**config.mk**
```make
export PLATFORM = asap7
export DESIGN_NAME = traffic_queue_sensor
export DESIGN_NICKNAME = d
export VERILOG_FILES = /design/src/rtl/traffic_pkg.sv /design/src/rtl/queue_lane.sv /design/src/rtl/traffic_queue_sensor.sv
export SDC_FILE = /design/constraint.sdc
export NUM_CORES = 1
export LEC_CHECK = 0
export ABC_AREA = 1
export BUFFER_PORTS_ARGS = -buffer_cell BUFx2_ASAP7_75t_R
export CAP_MARGIN = 20
export CORE_UTILIZATION = 51
export CORNER = WC
export DETAILED_ROUTE_END_ITERATION = 12
export GPL_TIMING_DRIVEN = 0
export PLACE_DENSITY_LB_ADDON = 0.1
export SETUP_SLACK_MARGIN = 15.0
export SYNTH_ARGS = -nofsm -noshare
export SYNTH_HDL_FRONTEND = slang
export SYNTH_SLANG_ARGS = --single-unit
```
**constraint.sdc**
```tcl
# times in ps, capacitances in fF
create_clock -name clk -period 380 [get_ports clk]
set_input_delay 38 -clock clk [delete_from_list [all_inputs] [get_ports clk]]
set_output_delay 38 -clock clk [all_outputs]
set_load 1 [all_outputs]
```
**src/rtl/traffic_pkg.sv**
```systemverilog
// rtl/traffic_pkg.sv - light codes shared by the light controller and the queue sensor
package traffic_pkg;

  typedef logic [1:0] light_t;

  localparam light_t LIGHT_GREEN   = 2'b00;
  localparam light_t LIGHT_YELLOW  = 2'b01;
  localparam light_t LIGHT_RED     = 2'b10;
  localparam light_t LIGHT_ILLEGAL = 2'b11;

endpackage

```
**src/rtl/queue_lane.sv**
```systemverilog
// rtl/queue_lane.sv - one street: detector sync/edge, departure timer, saturating queue count
module queue_lane
  import traffic_pkg::*;
#(
  parameter int QW         = 4,
  parameter int DEPART_CYC = 3
) (
  input  logic          clk,
  input  logic          rst,
  input  logic          car_raw,
  input  logic [1:0]    light,
  output logic [QW-1:0] q,
  output logic          ovf
);

  localparam int            TW     = (DEPART_CYC > 1) ? $clog2(DEPART_CYC) : 1;
  localparam logic [TW-1:0] T_LAST = TW'(DEPART_CYC - 1);
  localparam logic [QW-1:0] Q_MAX  = '1;

  logic          sync1;
  logic          sync2;
  logic          prev;
  logic [TW-1:0] timer;
  logic          arrival;
  logic          advance;
  logic          depart;

  assign arrival = sync2 & ~prev;
  // Yellow, red and the illegal code all freeze draining.
  assign advance = (light == LIGHT_GREEN) && (q != '0);
  assign depart  = advance && (timer == T_LAST);

  always_ff @(posedge clk or negedge rst) begin
    if (!rst) begin
      sync1 <= 1'b0;
      sync2 <= 1'b0;
      prev  <= 1'b0;
      timer <= '0;
      q     <= '0;
      ovf   <= 1'b0;
    end else begin
      sync1 <= car_raw;
      sync2 <= sync1;
      prev  <= sync2;

      if (!advance || depart) timer <= '0;
      else                    timer <= timer + 1'b1;

      // A coincident arrival and departure cancel, even at saturation.
      if (arrival && !depart) begin
        if (q == Q_MAX) ovf <= 1'b1;
        else            q   <= q + 1'b1;
      end else if (depart && !arrival) begin
        q <= q - 1'b1;
      end
    end
  end

endmodule

```
**src/rtl/traffic_queue_sensor.sv**
```systemverilog
// rtl/traffic_queue_sensor.sv - per-street queue counts and traffic-present flags for the light controller
module traffic_queue_sensor
  import traffic_pkg::*;
#(
  parameter int QW         = 4,
  parameter int DEPART_CYC = 3
) (
  input  logic          clk,
  input  logic          rst,
  input  logic          carA_raw,
  input  logic          carB_raw,
  input  logic [1:0]    LA,
  input  logic [1:0]    LB,
  output logic          TA,
  output logic          TB,
  output logic [QW-1:0] QA,
  output logic [QW-1:0] QB,
  output logic          ovfA,
  output logic          ovfB,
  output logic          err
);

  queue_lane #(.QW(QW), .DEPART_CYC(DEPART_CYC)) u_lane_a (
    .clk     (clk),
    .rst     (rst),
    .car_raw (carA_raw),
    .light   (LA),
    .q       (QA),
    .ovf     (ovfA)
  );

  queue_lane #(.QW(QW), .DEPART_CYC(DEPART_CYC)) u_lane_b (
    .clk     (clk),
    .rst     (rst),
    .car_raw (carB_raw),
    .light   (LB),
    .q       (QB),
    .ovf     (ovfB)
  );

  always_ff @(posedge clk or negedge rst) begin
    if (!rst) begin
      err <= 1'b0;
    end else if (LA == LIGHT_ILLEGAL || LB == LIGHT_ILLEGAL ||
                 (LA == LIGHT_GREEN && LB == LIGHT_GREEN)) begin
      err <= 1'b1;
    end
  end

  assign TA = (QA != '0);
  assign TB = (QB != '0);

endmodule

```
Yosys cells after proc, flatten, opt, wreduce, memory -nomap -nowiden
Index checks and enable logic that the tools add are counted.
{"block": "word_totals", "output_inout_bits": 13, "register_bits": 21, "inputBits": 8}
{"block": "classes", "n_bitwise": 4, "muxes": 8, "n_eq_ne": 8, "add_sub_neg": 6, "reduce_logical": 29}
{"op": "$mux W4", "count": 6}
{"op": "$logic_and A1 B1 Y1", "count": 9}
{"op": "$add A4 B1 Y4 const B", "count": 2}
{"op": "$eq A2 B2 Y1 const B", "count": 4}
{"op": "$eq A4 B4 Y1 const B", "count": 2}
{"op": "$reduce_and A2 Y1", "count": 4}
{"op": "$reduce_bool A4 Y1", "count": 2}
{"op": "$sub A4 B1 Y4 const B", "count": 2}
{"op": "$logic_not A1 Y1", "count": 6}
{"op": "$add A2 B1 Y2 const B", "count": 2}
{"op": "$logic_not A2 Y1", "count": 2}
{"op": "$logic_or A1 B1 Y1", "count": 4}
{"op": "$mux W2", "count": 2}
{"op": "$ne A2 B2 Y1 const B", "count": 2}
{"op": "$reduce_bool A2 Y1", "count": 2}
{"op": "$and A1 B1 Y1", "count": 2}
{"op": "$not A1 Y1", "count": 2}

Longest topological paths before layout
Gate-level depths: netlist (run 1).
{"block": "depth", "ltp_word": 7, "depth_mapped": 10, "depth_no_buf": 9}

Hierarchy
Synthesis (run 1) repeated with hierarchy kept, for this count alone.
{"block": "hier_totals", "cells_unflattened": 119, "area_unflattened_um2": 17.627}
{"module": "queue_lane", "instances": 2, "area_per_inst_um2": 8.077, "cells_each": 54}
{"module": "traffic_queue_sensor", "instances": 1, "area_per_inst_um2": 1.473, "cells_each": 11}

Worst setup path before layout (run 1)
No wires, ideal clock.
{"block": "synth_timing", "path_kind": "reg-to-reg", "start": "register u_lane_a.q[2]", "end": "register u_lane_a.q[2]", "required_time_ps": 344.3, "path_stages_with_launch": 10, "path_slack_ps": -54.8, "n_path_buf": 1, "t_arrival_ps": 399.0, "path_cell_list": "DFFASRHQNx1 > NAND2x2 > OAI21x1 > OAI21x1 > BUFx6f > FAx1 > XNOR2x2 > INVx1 > OAI21x1 > NAND2x2"}
{"block": "synth_between", "elab_chain_cells": 7, "elab_cells_between_ends": 15, "cone_classes": "add/sub: 2; eq/ne: 2; mux: 3; reduce/logical: 8"}
{"item": "start, declared", "line": "queue_lane.sv:12", "text": "output logic [QW-1:0] q,"}
{"item": "start signal, assigned", "line": "queue_lane.sv:52", "text": "else q <= q + 1'b1;"}
{"item": "start signal, assigned", "line": "queue_lane.sv:54", "text": "q <= q - 1'b1;"}
{"item": "$reduce_bool A4 Y1", "line": "queue_lane.sv:30", "text": "assign advance = (light == LIGHT_GREEN) && (q != '0);"}
{"item": "$logic_and A1 B1 Y1", "line": "queue_lane.sv:30"}
{"item": "$logic_and A1 B1 Y1", "line": "queue_lane.sv:31", "text": "assign depart = advance && (timer == T_LAST);"}
{"item": "$logic_not A1 Y1", "line": "queue_lane.sv:50", "text": "if (arrival && !depart) begin"}
{"item": "$logic_and A1 B1 Y1", "line": "queue_lane.sv:50"}
{"item": "$ne A2 B2 Y1 (no source line) / $reduce_bool A2 Y1 (equally long branches)"}
{"item": "$reduce_and A2 Y1 (no source line)"}
Parallel ways exist; a longest one is shown, timed or not. The select of a mux whose other input is x is not followed.
A chain may end at the register's enable or synchronous reset.

Worst setup path after layout (run 1)
{"block": "layout_timing", "start": "register u_lane_a.timer[0]", "end": "register u_lane_a.q[2]"}
{"block": "layout_between", "elab_chain_cells": 6, "elab_cells_between_ends": 9, "cone_classes": "eq/ne: 2; mux: 1; reduce/logical: 6"}
{"item": "start, declared", "line": "queue_lane.sv:23", "text": "logic [TW-1:0] timer;"}
{"item": "start signal, assigned", "line": "queue_lane.sv:47", "text": "else timer <= timer + 1'b1;"}
{"item": "$eq A2 B2 Y1 (*)", "line": "queue_lane.sv:31"}
{"item": "$logic_and A1 B1 Y1 (*)", "line": "queue_lane.sv:31"}
{"item": "$logic_not A1 Y1", "line": "queue_lane.sv:50"}
{"item": "$logic_and A1 B1 Y1", "line": "queue_lane.sv:50"}
{"item": "$ne A2 B2 Y1 (no source line) / $reduce_bool A2 Y1 (equally long branches)"}
{"item": "$reduce_and A2 Y1 (no source line)"}
Mark *: on every way between the ends. The rest lies on a longest branch, timed or not.

==> flow_summary.json, run 1 <==
{
  "fmax_mhz": 2530,
  "num_antenna_cells": 0,
  "ys_types": 25,
  "clkSinkCount": 21,
  "drive_above_1_share_pct": 47.03,
  "routabilityCongestion": 0.4801,
  "wl_m2_um": 110,
  "setup_viol": 4,
  "swShare_pct": 40.07,
  "cp_slowest_cell": "DFFASRHQNx1",
  "clkPwrFrac_pct": 10.2,
  "cp-start-kind": "flop",
  "crit_type": "flop to flop",
  "status": "complete, but fails checks",
  "dr_wl_m3_um": 148,
  "power_mw": 0.2276,
  "p_leak_nw": 228.5,
  "dr_total_vias": 1239,
  "core_area_um2": 32.46,
  "grt_pass1_wl_um": 495,
  "yosys_register_bits": 21,
  "final_hold_viol_count": 0,
  "die_w_um": 7.795,
  "path_clk_slew_ps": 53,
  "max-vdd-ir-drop_v": 0.006673,
  "drtPass1Iterations": 2,
  "syn2layout_area_growth_pct": 41.28,
  "wl_m4_um": 15,
  "ys_top_cells_by_area": "DFFASRHQNx1, INVx1, NAND2x1, OAI21x1, NOR2x1",
  "io_buffer_count": 20,
  "cts_buffer_depth": 2,
  "p_sw_mw": 0.09119,
  "clk_root_buffer_cell": "BUFx2",
  "endpoint_kind": "flop",
  "fin_area_um2": 24.20,
  "hpwl_um": 205.2,
  "wirelength_um": 288,
  "crit_family": "flip-flops",
  "failed_checks": "negative setup slack",
  "placed_cell_area_um2": 20.70,
  "grt_max_degree": 22,
  "slew_headroom_pct": 56.87,
  "maxCapViolCount": 0,
  "grt_use_total_pct": 6.441,
  "drt_iter0_markers": 28,
  "die_h_um": 7.795,
  "grt_overflow": 0,
  "syn_area_um2": 17.13,
  "ioPinCount": 21,
  "p_seq_share_pct": 31.5,
  "period_needed_ps": 395.2,
  "layout.nets": 213,
  "clock_latency_ps": 69,
  "p_comb_share_pct": 58.4,
  "row_count": 21,
  "holdCritPathClass": "input port to flop",
  "crit_required_ps": 430,
  "drv_slew": 0,
  "fin_crit_sh_pct": 104.0,
  "yosysWarnings": 1,
  "ys_seq_area_share_pct": 46.47,
  "htree_levels": 1,
  "cp_data_arrival_time_ps": 445,
  "nFillCells": 173,
  "yosys.area.top_type": "DFFASRHQNx1",
  "initial_core_util_pct": 52.78,
  "fin_worst_skew_ps": 6.495,
  "path_cells": "INVx1 > NOR2x1 > INVx2 > OAI21x1 > BUFx6f > FAx1 > XNOR2x2 > INVx2 > OAI21x1 > NAND2x2",
  "avgRoutedWirePerCell_um": 1.180,
  "grt_pass1_vias": 1267,
  "cts_buffers": 3,
  "synth.top_cell.area_share_pct": 46.47,
  "p_int_mw": 0.1362,
  "dieArea_um2": 60.76,
  "tightest_slew_ps": 138.0,
  "postSynthAreaPerCell_um2": 0.1428,
  "critPathBufInv": 4,
  "max_stage_delay_ps": 104,
  "p_per_area_nw_per_um2": 9404,
  "setup_slack_ps": -15.23,
  "drc_errors": 0,
  "cts_tree": "built",
  "antenna_left": 0,
  "rsz0062_at_grt": "yes",
  "via_per_inst": 5.078,
  "critical_path.max_fanout": 4,
  "synth_cells": 120
}
[per-stage QoR]
stage | util, % | cells | hold slack (ps) | setup TNS, ps | setup WS [ps]
global placement | 63.79 | 202 | 44.93 | -209.0 | -60.35
floorplan | - | 140 | 9.752 | -102.8 | -42.74
CTS | 72.55 | 238 | 7.332 | -50.97 | -21.73
global route | 74.57 | 244 | 6.333 | -128.4 | -34.19
detailed placement | 63.79 | 202 | 44.88 | -248.6 | -64.23
finish | 74.57 | 244 | 8.815 | -37.28 | -15.23
[synthesized netlist by cell type]
library cell,instances
INVx1,22
DFFASRHQNx1,21
NAND2x1,11
NOR2x1,10
OAI21x1,8
INVx2,7
AND3x1,5
AND2x2,4
AOI21x1,4
NAND2x2,4
AND4x1,2
AO21x1,2
FAx1,2
NOR2x2,2
NOR3x1,2
OA21x2,2
OR3x1,2
XNOR2x2,2
XOR2x2,2
AO221x2,1
BUFx6f,1
NAND3x1,1
OR2x2,1
TIEHIx1,1
XOR2x1,1
[power groups by stage]
stage / clock network, mW / logic (mW) / registers, mW
final: 0.0231 / 0.133 / 0.0716
after global routing: 0.0248 / 0.141 / 0.0725
after CTS: 0.0241 / 0.121 / 0.0718
after detailed placement: 0 / 0.0957 / 0.0783
after global placement: 0 / 0.0941 / 0.0780
after floorplan: 0 / 0.0757 / 0.0767
[kinds of logic (layout without fill, tap and decap cells)]
| kind of cell | after synthesis | after routing | synth area share, % |
|---|---|---|---|
| other | 1 | 21 | 0.2553 |
| AND/OR/NAND/NOR | 44 | 44 | 25.96 |
| flip-flops | 21 | 21 | 46.47 |
| buffers and inverters | 30 | 92 | 8.851 |
| adder cells (fa/ha/maj) | 2 | 2 | 2.383 |
| AO/OA/AOI/OAI | 17 | 17 | 11.32 |
| XOR/XNOR | 5 | 5 | 4.766 |
[cell type report]
type                    instances  area [um2]  area share [%]
flip-flops and latches         21       7.961           32.89
multi-input cells              68       7.669           31.69
repair buffers                 58       4.476           18.49
inverters                      29       1.516           6.265
well taps                      42       1.225           5.060
tie cells                      21      0.9185           3.795
clock buffers                   4      0.2916           1.205
plain buffers                   1      0.1458          0.6024
[timing repair]
action,in CTS,in global routing
pin swaps,15,12
setup buffers,25,7
resized for setup,7,9
endpoints found under the hold margin,23,0
endpoints found under the setup margin,7,10
hold buffers,7,0
[worst paths after layout]
check,from,end,slack [ps],cells after the start
max in group asynchronous,rst,u_lane_a.q[3],263,4
hold / removal,LA[1],err,9,3
min in group asynchronous,rst,u_lane_a.q[1],24,3
hold reg to reg,u_lane_a.sync2,u_lane_a.prev,68,1
setup reg to reg,u_lane_a.timer[0],u_lane_a.q[2],-15,10
setup / recovery,u_lane_a.timer[0],u_lane_a.q[2],-15,10
[flip-flops by register name (all words and copies together) (netlist names)]
name,cells
u_lane_a.prev,1
err,1
u_lane_b.sync2,1
u_lane_a.sync1,1
u_lane_a.ovf,1
u_lane_b.ovf,1
u_lane_a.sync2,1
u_lane_b.timer,2
u_lane_b.sync1,1
u_lane_a.timer,2
u_lane_a.q,4
u_lane_b.q,4
u_lane_b.prev,1
[cell usage in the layout (no fill, tap or decap), drive strengths merged]
cell        n
AND2        4
AND3        5
AND4        2
AO21        2
AO221       1
AOI21       4
BUF        63
DFFASRHQN  21
FA          2
INV        29
NAND2      15
NAND3       1
NOR2       12
NOR3        2
OA21        2
OAI21       8
OR2         1
OR3         2
TIEHI      21
XNOR2       2
XOR2        3
[tightest hold or removal path: cells and delay by family]
kind                   cells  cell delay (ps)
and+or+nand+nor            1               17
AOI/OAI and AO/OA          1               33
buffers and inverters      1               21
[per-layer routing]
layer  GRT usage, %  part of all wire [%]  up-vias
M7                0                     0        -
M1                -                     -      498
M3            14.19                    51       46
M2            12.65                    38      679
M4            1.681                   5.2       16
M5            2.907                   4.5        0
M6                0                     0        0
Power figures use the tool's default switching activity.
==> run 2, diff against run 1 <==
--- a/config.mk
+++ b/config.mk
@@ -6,11 +6,11 @@
 export NUM_CORES = 1
 export LEC_CHECK = 0
 export ABC_AREA = 1
-export BUFFER_PORTS_ARGS = -buffer_cell BUFx2_ASAP7_75t_R
 export CAP_MARGIN = 20
-export CORE_UTILIZATION = 51
+export CORE_UTILIZATION = 53
 export CORNER = WC
 export DETAILED_ROUTE_END_ITERATION = 12
+export DONT_BUFFER_PORTS = 1
 export GPL_TIMING_DRIVEN = 0
 export PLACE_DENSITY_LB_ADDON = 0.1
 export SETUP_SLACK_MARGIN = 15.0
==> constraint.sdc (replaced) <==
# times in ps, capacitances in fF
create_clock -name clk -period 380 [get_ports clk]
set_input_delay 76 -clock clk [delete_from_list [all_inputs] [get_ports clk]]
set_output_delay 76 -clock clk [all_outputs]
set_load 1 [all_outputs]
==> run 2 against run 1 <==
Global-route usage shrank 0.42 points. Core utilization up 2.1 points. The run still ends with negative setup slack unresolved. Non-clock buffer count decreased by 17. Critical path type unchanged. Die area shrank 2.8%. Setup slack got worse by 0.28 ps. Fmax about the same. Total power about the same. Clock skew down 0.29 ps. Register-to-register slack hardly changed. Sequential share of layout area grew 1.4 points. Final cell count down 7.8%. Sequential power increased by 0.6%.
==> flow_summary.json, run 2 (same netlist as run 1, synthesis figures left out) <==
{
  "crit_type": "flop to flop",
  "num_antenna_cells": 0,
  "clock_latency_ps": 70,
  "htree_levels": 1,
  "mostFrequentLayoutCells": "BUFx2, DFFASRHQNx1, TIEHIx1",
  "die_h_um": 7.685,
  "clkSinkCount": 21,
  "cp-start-kind": "flop",
  "drv_slew": 0,
  "cts_buffer_depth": 2,
  "fmax_mhz": 2528,
  "dr_total_vias": 1211,
  "endpoint_kind": "flop",
  "period_needed_ps": 395.5,
  "cp_data_arrival_time_ps": 446,
  "layout_commonest_cell": "BUFx2",
  "avgRoutedWirePerCell_um": 1.236,
  "fin_area_um2": 23.24,
  "placed_cell_area_um2": 19.19,
  "hold_slack_ps": 13.54,
  "grt_pass1_vias": 1052,
  "via_per_inst": 5.382,
  "setup_viol": 7,
  "failed_checks": "negative setup slack",
  "ioPinCount": 21,
  "p_per_area_nw_per_um2": 9802,
  "grt_use_total_pct": 6.018,
  "critical_path.max_fanout": 4,
  "drc_errors": 0,
  "cts_tree": "built",
  "antenna_left": 0,
  "grt_pass1_wl_um": 453,
  "final_hold_viol_count": 0,
  "grt_max_degree": 22,
  "drtPass1Iterations": 2,
  "cp-startpoint": "u_lane_a.timer[0]",
  "syn2layout_area_growth_pct": 35.66,
  "tns_ps": -50.46,
  "grt_overflow": 0,
  "crit_family": "flip-flops",
  "hpwl_um": 183.1,
  "fin_worst_skew_ps": 6.205,
  "setup_slack_ps": -15.52,
  "slew_headroom_pct": 57.31,
  "wirelength_um": 278,
  "routabilityCongestion": 0.4761,
  "critPathBufInv": 4,
  "power_mw": 0.2278,
  "clk_root_buffer_cell": "BUFx2",
  "initial_core_util_pct": 56.49,
  "core_area_um2": 30.33,
  "drt_iter0_markers": 8,
  "die_w_um": 7.685,
  "crit_required_ps": 430,
  "tightest_slew_ps": 136.6,
  "dp_slack_ps": -65.22,
  "max-vdd-ir-drop_v": 0.006415,
  "layout.nets": 196,
  "path_clk_slew_ps": 55,
  "holdCritPathClass": "input port to asynchronous set/reset pin",
  "reg.largest.list": "u_lane_a.q (4), u_lane_b.q (4)",
  "path_cells": "INVx1 > NOR2x1 > INVx2 > OAI21x1 > BUFx6f > FAx1 > XNOR2x2 > INVx2 > OAI21x1 > NAND2x2",
  "drive_above_1_share_pct": 42.70,
  "row_count": 20,
  "io_buffer_count": 0,
  "p_leak_nw": 222.3,
  "rsz0062_at_grt": "yes",
  "fin_crit_sh_pct": 104.1,
  "cp_slowest_cell": "DFFASRHQNx1",
  "max_stage_delay_ps": 102,
  "cts_buffers": 3,
  "dieArea_um2": 59.06,
  "maxCapViolCount": 0,
  "worstReg2RegStart": "u_lane_a.timer[0]",
  "status": "complete, but fails checks"
}
[run 2: cell count changes in the layout (fill, tap and decap cells not counted)]
cell / before / now
BUFx3: 12 / 10
BUFx10: 0 / 1
AND2x2: 4 / 3
BUFx6f: 2 / 3
BUFx2: 49 / 31
INVx1: 16 / 15
INVx3: 0 / 3
AND2x4: 0 / 1
INVx2: 11 / 9
BUFx4f: 0 / 1
[run 2: final cells by class]
| class | count | area, um2 |
|---|---|---|
| Sequential cell | 21 | 7.961 |
| Fill cell | 143 | 7.086 |
| Inverter | 29 | 1.575 |
| Buffer | 1 | 0.1458 |
| Tap cell | 40 | 1.166 |
| Clock buffer | 4 | 0.4228 |
| Tie cell | 21 | 0.9185 |
| Multi-Input combinational cell | 68 | 7.727 |
| Timing Repair Buffer | 41 | 3.324 |
[run 2: what timing repair did]
action,4_1_cts,5_1_grt
gates cloned,0,0
pin swaps,18,17
hold buffers,5,0
endpoints found under the setup margin,8,11
resized for setup,13,10
setup buffers,27,9
endpoints found under the hold margin,23,0
[run 2: path summary, 6_finish.rpt]
path	to	slack (ps)	cells past startpoint
worst max-delay path	u_lane_a.q[2]	-16	10
worst min-delay path	u_lane_b.q[1]	14	1
worst max register to register	u_lane_a.q[2]	-16	10
worst min register to register	u_lane_b.sync2	62	1
max in group asynchronous	u_lane_a.q[0]	328	1
min in group clk	err	20	2
[run 2: per-layer routing]
metal	GRT usage, %	vias up	routed length, um
M7	0	-	0
M5	2.525	0	12
M1	-	464	-
M3	11.74	75	137
M6	0	0	0
M2	12.92	656	93
M4	2.473	16	35
[run 2: stage by stage]
| step | util (%) | cells |
|---|---|---|
| 2_1_floorplan | - | 140 |
| 3_3_place_gp | 63.27 | 180 |
| 3_5_place_dp | 63.27 | 180 |
| 4_1_cts | 73.61 | 216 |
| 5_1_grt | 76.63 | 225 |
| 6_report | 76.63 | 225 |
[run 2: where the power goes]
part	internal, mW	switching [mW]	leakage (nW)
registers	0.0620	0.00997	52.3
clock network	0.0150	0.0153	7.07
logic	0.0604	0.0650	163
total	0.137	0.0902	222
==> run 3, diff against run 2 <==
--- a/config.mk
+++ b/config.mk
@@ -6,11 +6,11 @@
 export NUM_CORES = 1
 export LEC_CHECK = 0
 export ABC_AREA = 1
+export BUFFER_PORTS_ARGS = -buffer_cell BUFx2_ASAP7_75t_R
 export CAP_MARGIN = 20
-export CORE_UTILIZATION = 53
+export CORE_UTILIZATION = 51
 export CORNER = WC
 export DETAILED_ROUTE_END_ITERATION = 12
-export DONT_BUFFER_PORTS = 1
 export GPL_TIMING_DRIVEN = 0
 export PLACE_DENSITY_LB_ADDON = 0.1
 export SETUP_SLACK_MARGIN = 15.0
==> run 3 against run 2 <==
The run still ends with negative setup slack unresolved. Clock skew shrank 0.21 ps. Critical path type unchanged. Setup slack gained 0.62 ps. Clock power shrank 23%. Final cell count grew 7.1%. Final area grew 3.8%. Via count is essentially flat. Largest cell class unchanged. Fmax grew 0.16%. Critical endpoint unchanged. Register-to-register slack is essentially flat.
==> flow_summary.json, run 3 (same netlist as run 1, synthesis figures left out) <==
{
  "maxCapViolCount": 0,
  "fin_worst_skew_ps": 5.998,
  "setup_viol": 5,
  "holdCritPathClass": "input port to asynchronous set/reset pin",
  "period_needed_ps": 394.9,
  "hold_slack_ps": 15.07,
  "wirelength_um": 289,
  "clkSinkCount": 21,
  "die_w_um": 7.795,
  "failed_checks": "negative setup slack",
  "placed_cell_area_um2": 20.70,
  "mostFrequentLayoutCells": "BUFx2, DFFASRHQNx1, TIEHIx1",
  "fin_area_um2": 24.12,
  "status": "complete, but fails checks",
  "power_mw": 0.2290,
  "grt_overflow": 0,
  "htree_levels": 1,
  "reg.largest.list": "u_lane_a.q (4), u_lane_b.q (4)",
  "endpoint_kind": "flop",
  "drv_slew": 0,
  "dr_total_vias": 1210,
  "antenna_left": 0,
  "avgRoutedWirePerCell_um": 1.199,
  "die_h_um": 7.795,
  "rsz0062_at_grt": "yes",
  "cts_tree": "built",
  "initial_core_util_pct": 52.78,
  "p_leak_nw": 230.8,
  "crit_required_ps": 430,
  "hpwl_um": 205.2,
  "cts_buffers": 3,
  "layout.nets": 210,
  "routabilityCongestion": 0.4801,
  "worstReg2RegStart": "u_lane_a.timer[0]",
  "drive_above_1_share_pct": 47.74,
  "slew_headroom_pct": 56.62,
  "fmax_mhz": 2532,
  "max-vdd-ir-drop_v": 0.006883,
  "worstReg2RegEnd": "u_lane_a.q[2]",
  "reg2reg_depth": 10,
  "critical_path.max_fanout": 4,
  "tns_ps": -42.81,
  "ff2ff_setup_slack_ps": -15,
  "final_hold_viol_count": 0,
  "ioPinCount": 21,
  "via_per_inst": 5.021,
  "nFillCells": 171,
  "crit_type": "flop to flop",
  "cts_buffer_depth": 2,
  "num_antenna_cells": 0,
  "syn2layout_area_growth_pct": 40.77,
  "core_area_um2": 32.46,
  "grt_pass1_vias": 1261,
  "drtPass1Iterations": 2,
  "layout_commonest_cell": "BUFx2",
  "grt_max_degree": 22,
  "tightest_slew_ps": 138.8,
  "cp-start-kind": "flop",
  "io_buffer_count": 20,
  "grt_use_total_pct": 6.515,
  "setup_slack_ps": -14.90,
  "cp_data_arrival_time_ps": 445,
  "clock_latency_ps": 69,
  "clk_root_buffer_cell": "BUFx2",
  "p_per_area_nw_per_um2": 9495,
  "row_count": 21,
  "dieArea_um2": 60.76,
  "drt_iter0_markers": 11,
  "grt_pass1_wl_um": 500,
  "path_clk_slew_ps": 53,
  "drc_errors": 0,
  "fin_crit_sh_pct": 103.9,
  "finish.utilization_pct": 74.30
}
run 3: cell count changes in the layout (fill, tap and decap cells not counted), sizes merged:
cell,delta
BUF,+14
run 3: timing repair:
action                     4_1_cts  5_1_grt
resized for setup               15        7
setup endpoints to repair       10       14
pin swaps                       18       12
hold endpoints to repair         2        0
hold buffers                     2        0
cloned                           0        0
setup buffers                   29        4
run 3: where the power goes:
part           switching (mW)  internal (mW)
logic                  0.0677         0.0663
registers             0.00951         0.0620
clock network          0.0149        0.00835
total                  0.0921          0.137
run 3: final cells by class:
class	instances	area [um2]	area share, %
tie cells	21	0.9185	3.809
inverters	29	1.560	6.469
clock buffers	4	0.2916	1.209
well taps	42	1.225	5.079
repair buffers	55	4.287	17.78
flip-flops and latches	21	7.961	33.01
plain buffers	1	0.1458	0.6046
multi-input cells	68	7.727	32.04
run 3: stage by stage:
| step | setup WS [ps] | instances |
|---|---|---|
| global placement | -60.35 | 202 |
| CTS | -21.73 | 237 |
| global route | -33.99 | 241 |
| floorplan | -42.74 | 140 |
| finish | -14.90 | 241 |
| detailed placement | -64.23 | 202 |
run 3: worst max path at each step:
stage               endpoint  slack, ps               from  cells past startpoint
2_1_floorplan  u_lane_a.q[2]        -43      u_lane_a.q[2]                      9
3_3_place_gp   u_lane_a.q[2]        -60      u_lane_a.q[2]                      9
3_5_place_dp   u_lane_a.q[2]        -64      u_lane_a.q[2]                      9
4_1_cts        u_lane_a.q[2]        -22  u_lane_a.timer[0]                     10
5_1_grt        u_lane_a.q[2]        -34  u_lane_a.timer[0]                     10
6_report       u_lane_a.q[2]        -15  u_lane_a.timer[0]                     10
run 3: critical path, stage by stage (launching register included):
cell and delay, ps:
DFFASRHQNx1 104, INVx1 29, NOR2x1 25, INVx2 18
OAI21x1 17, BUFx6f 31, FAx1 33, XNOR2x2 68
INVx2 14, OAI21x1 19, NAND2x2 18
run 3: metal layers:
| layer | track usage (%) | up-vias | wire, um |
|---|---|---|---|
| M7 | 0 | - | 0 |
| M6 | 0 | 0 | 0 |
| M5 | 2.980 | 0 | 14 |
| M4 | 1.611 | 16 | 14 |
| M3 | 14.35 | 46 | 151 |
| M2 | 12.84 | 656 | 109 |
| M1 | - | 492 | - |
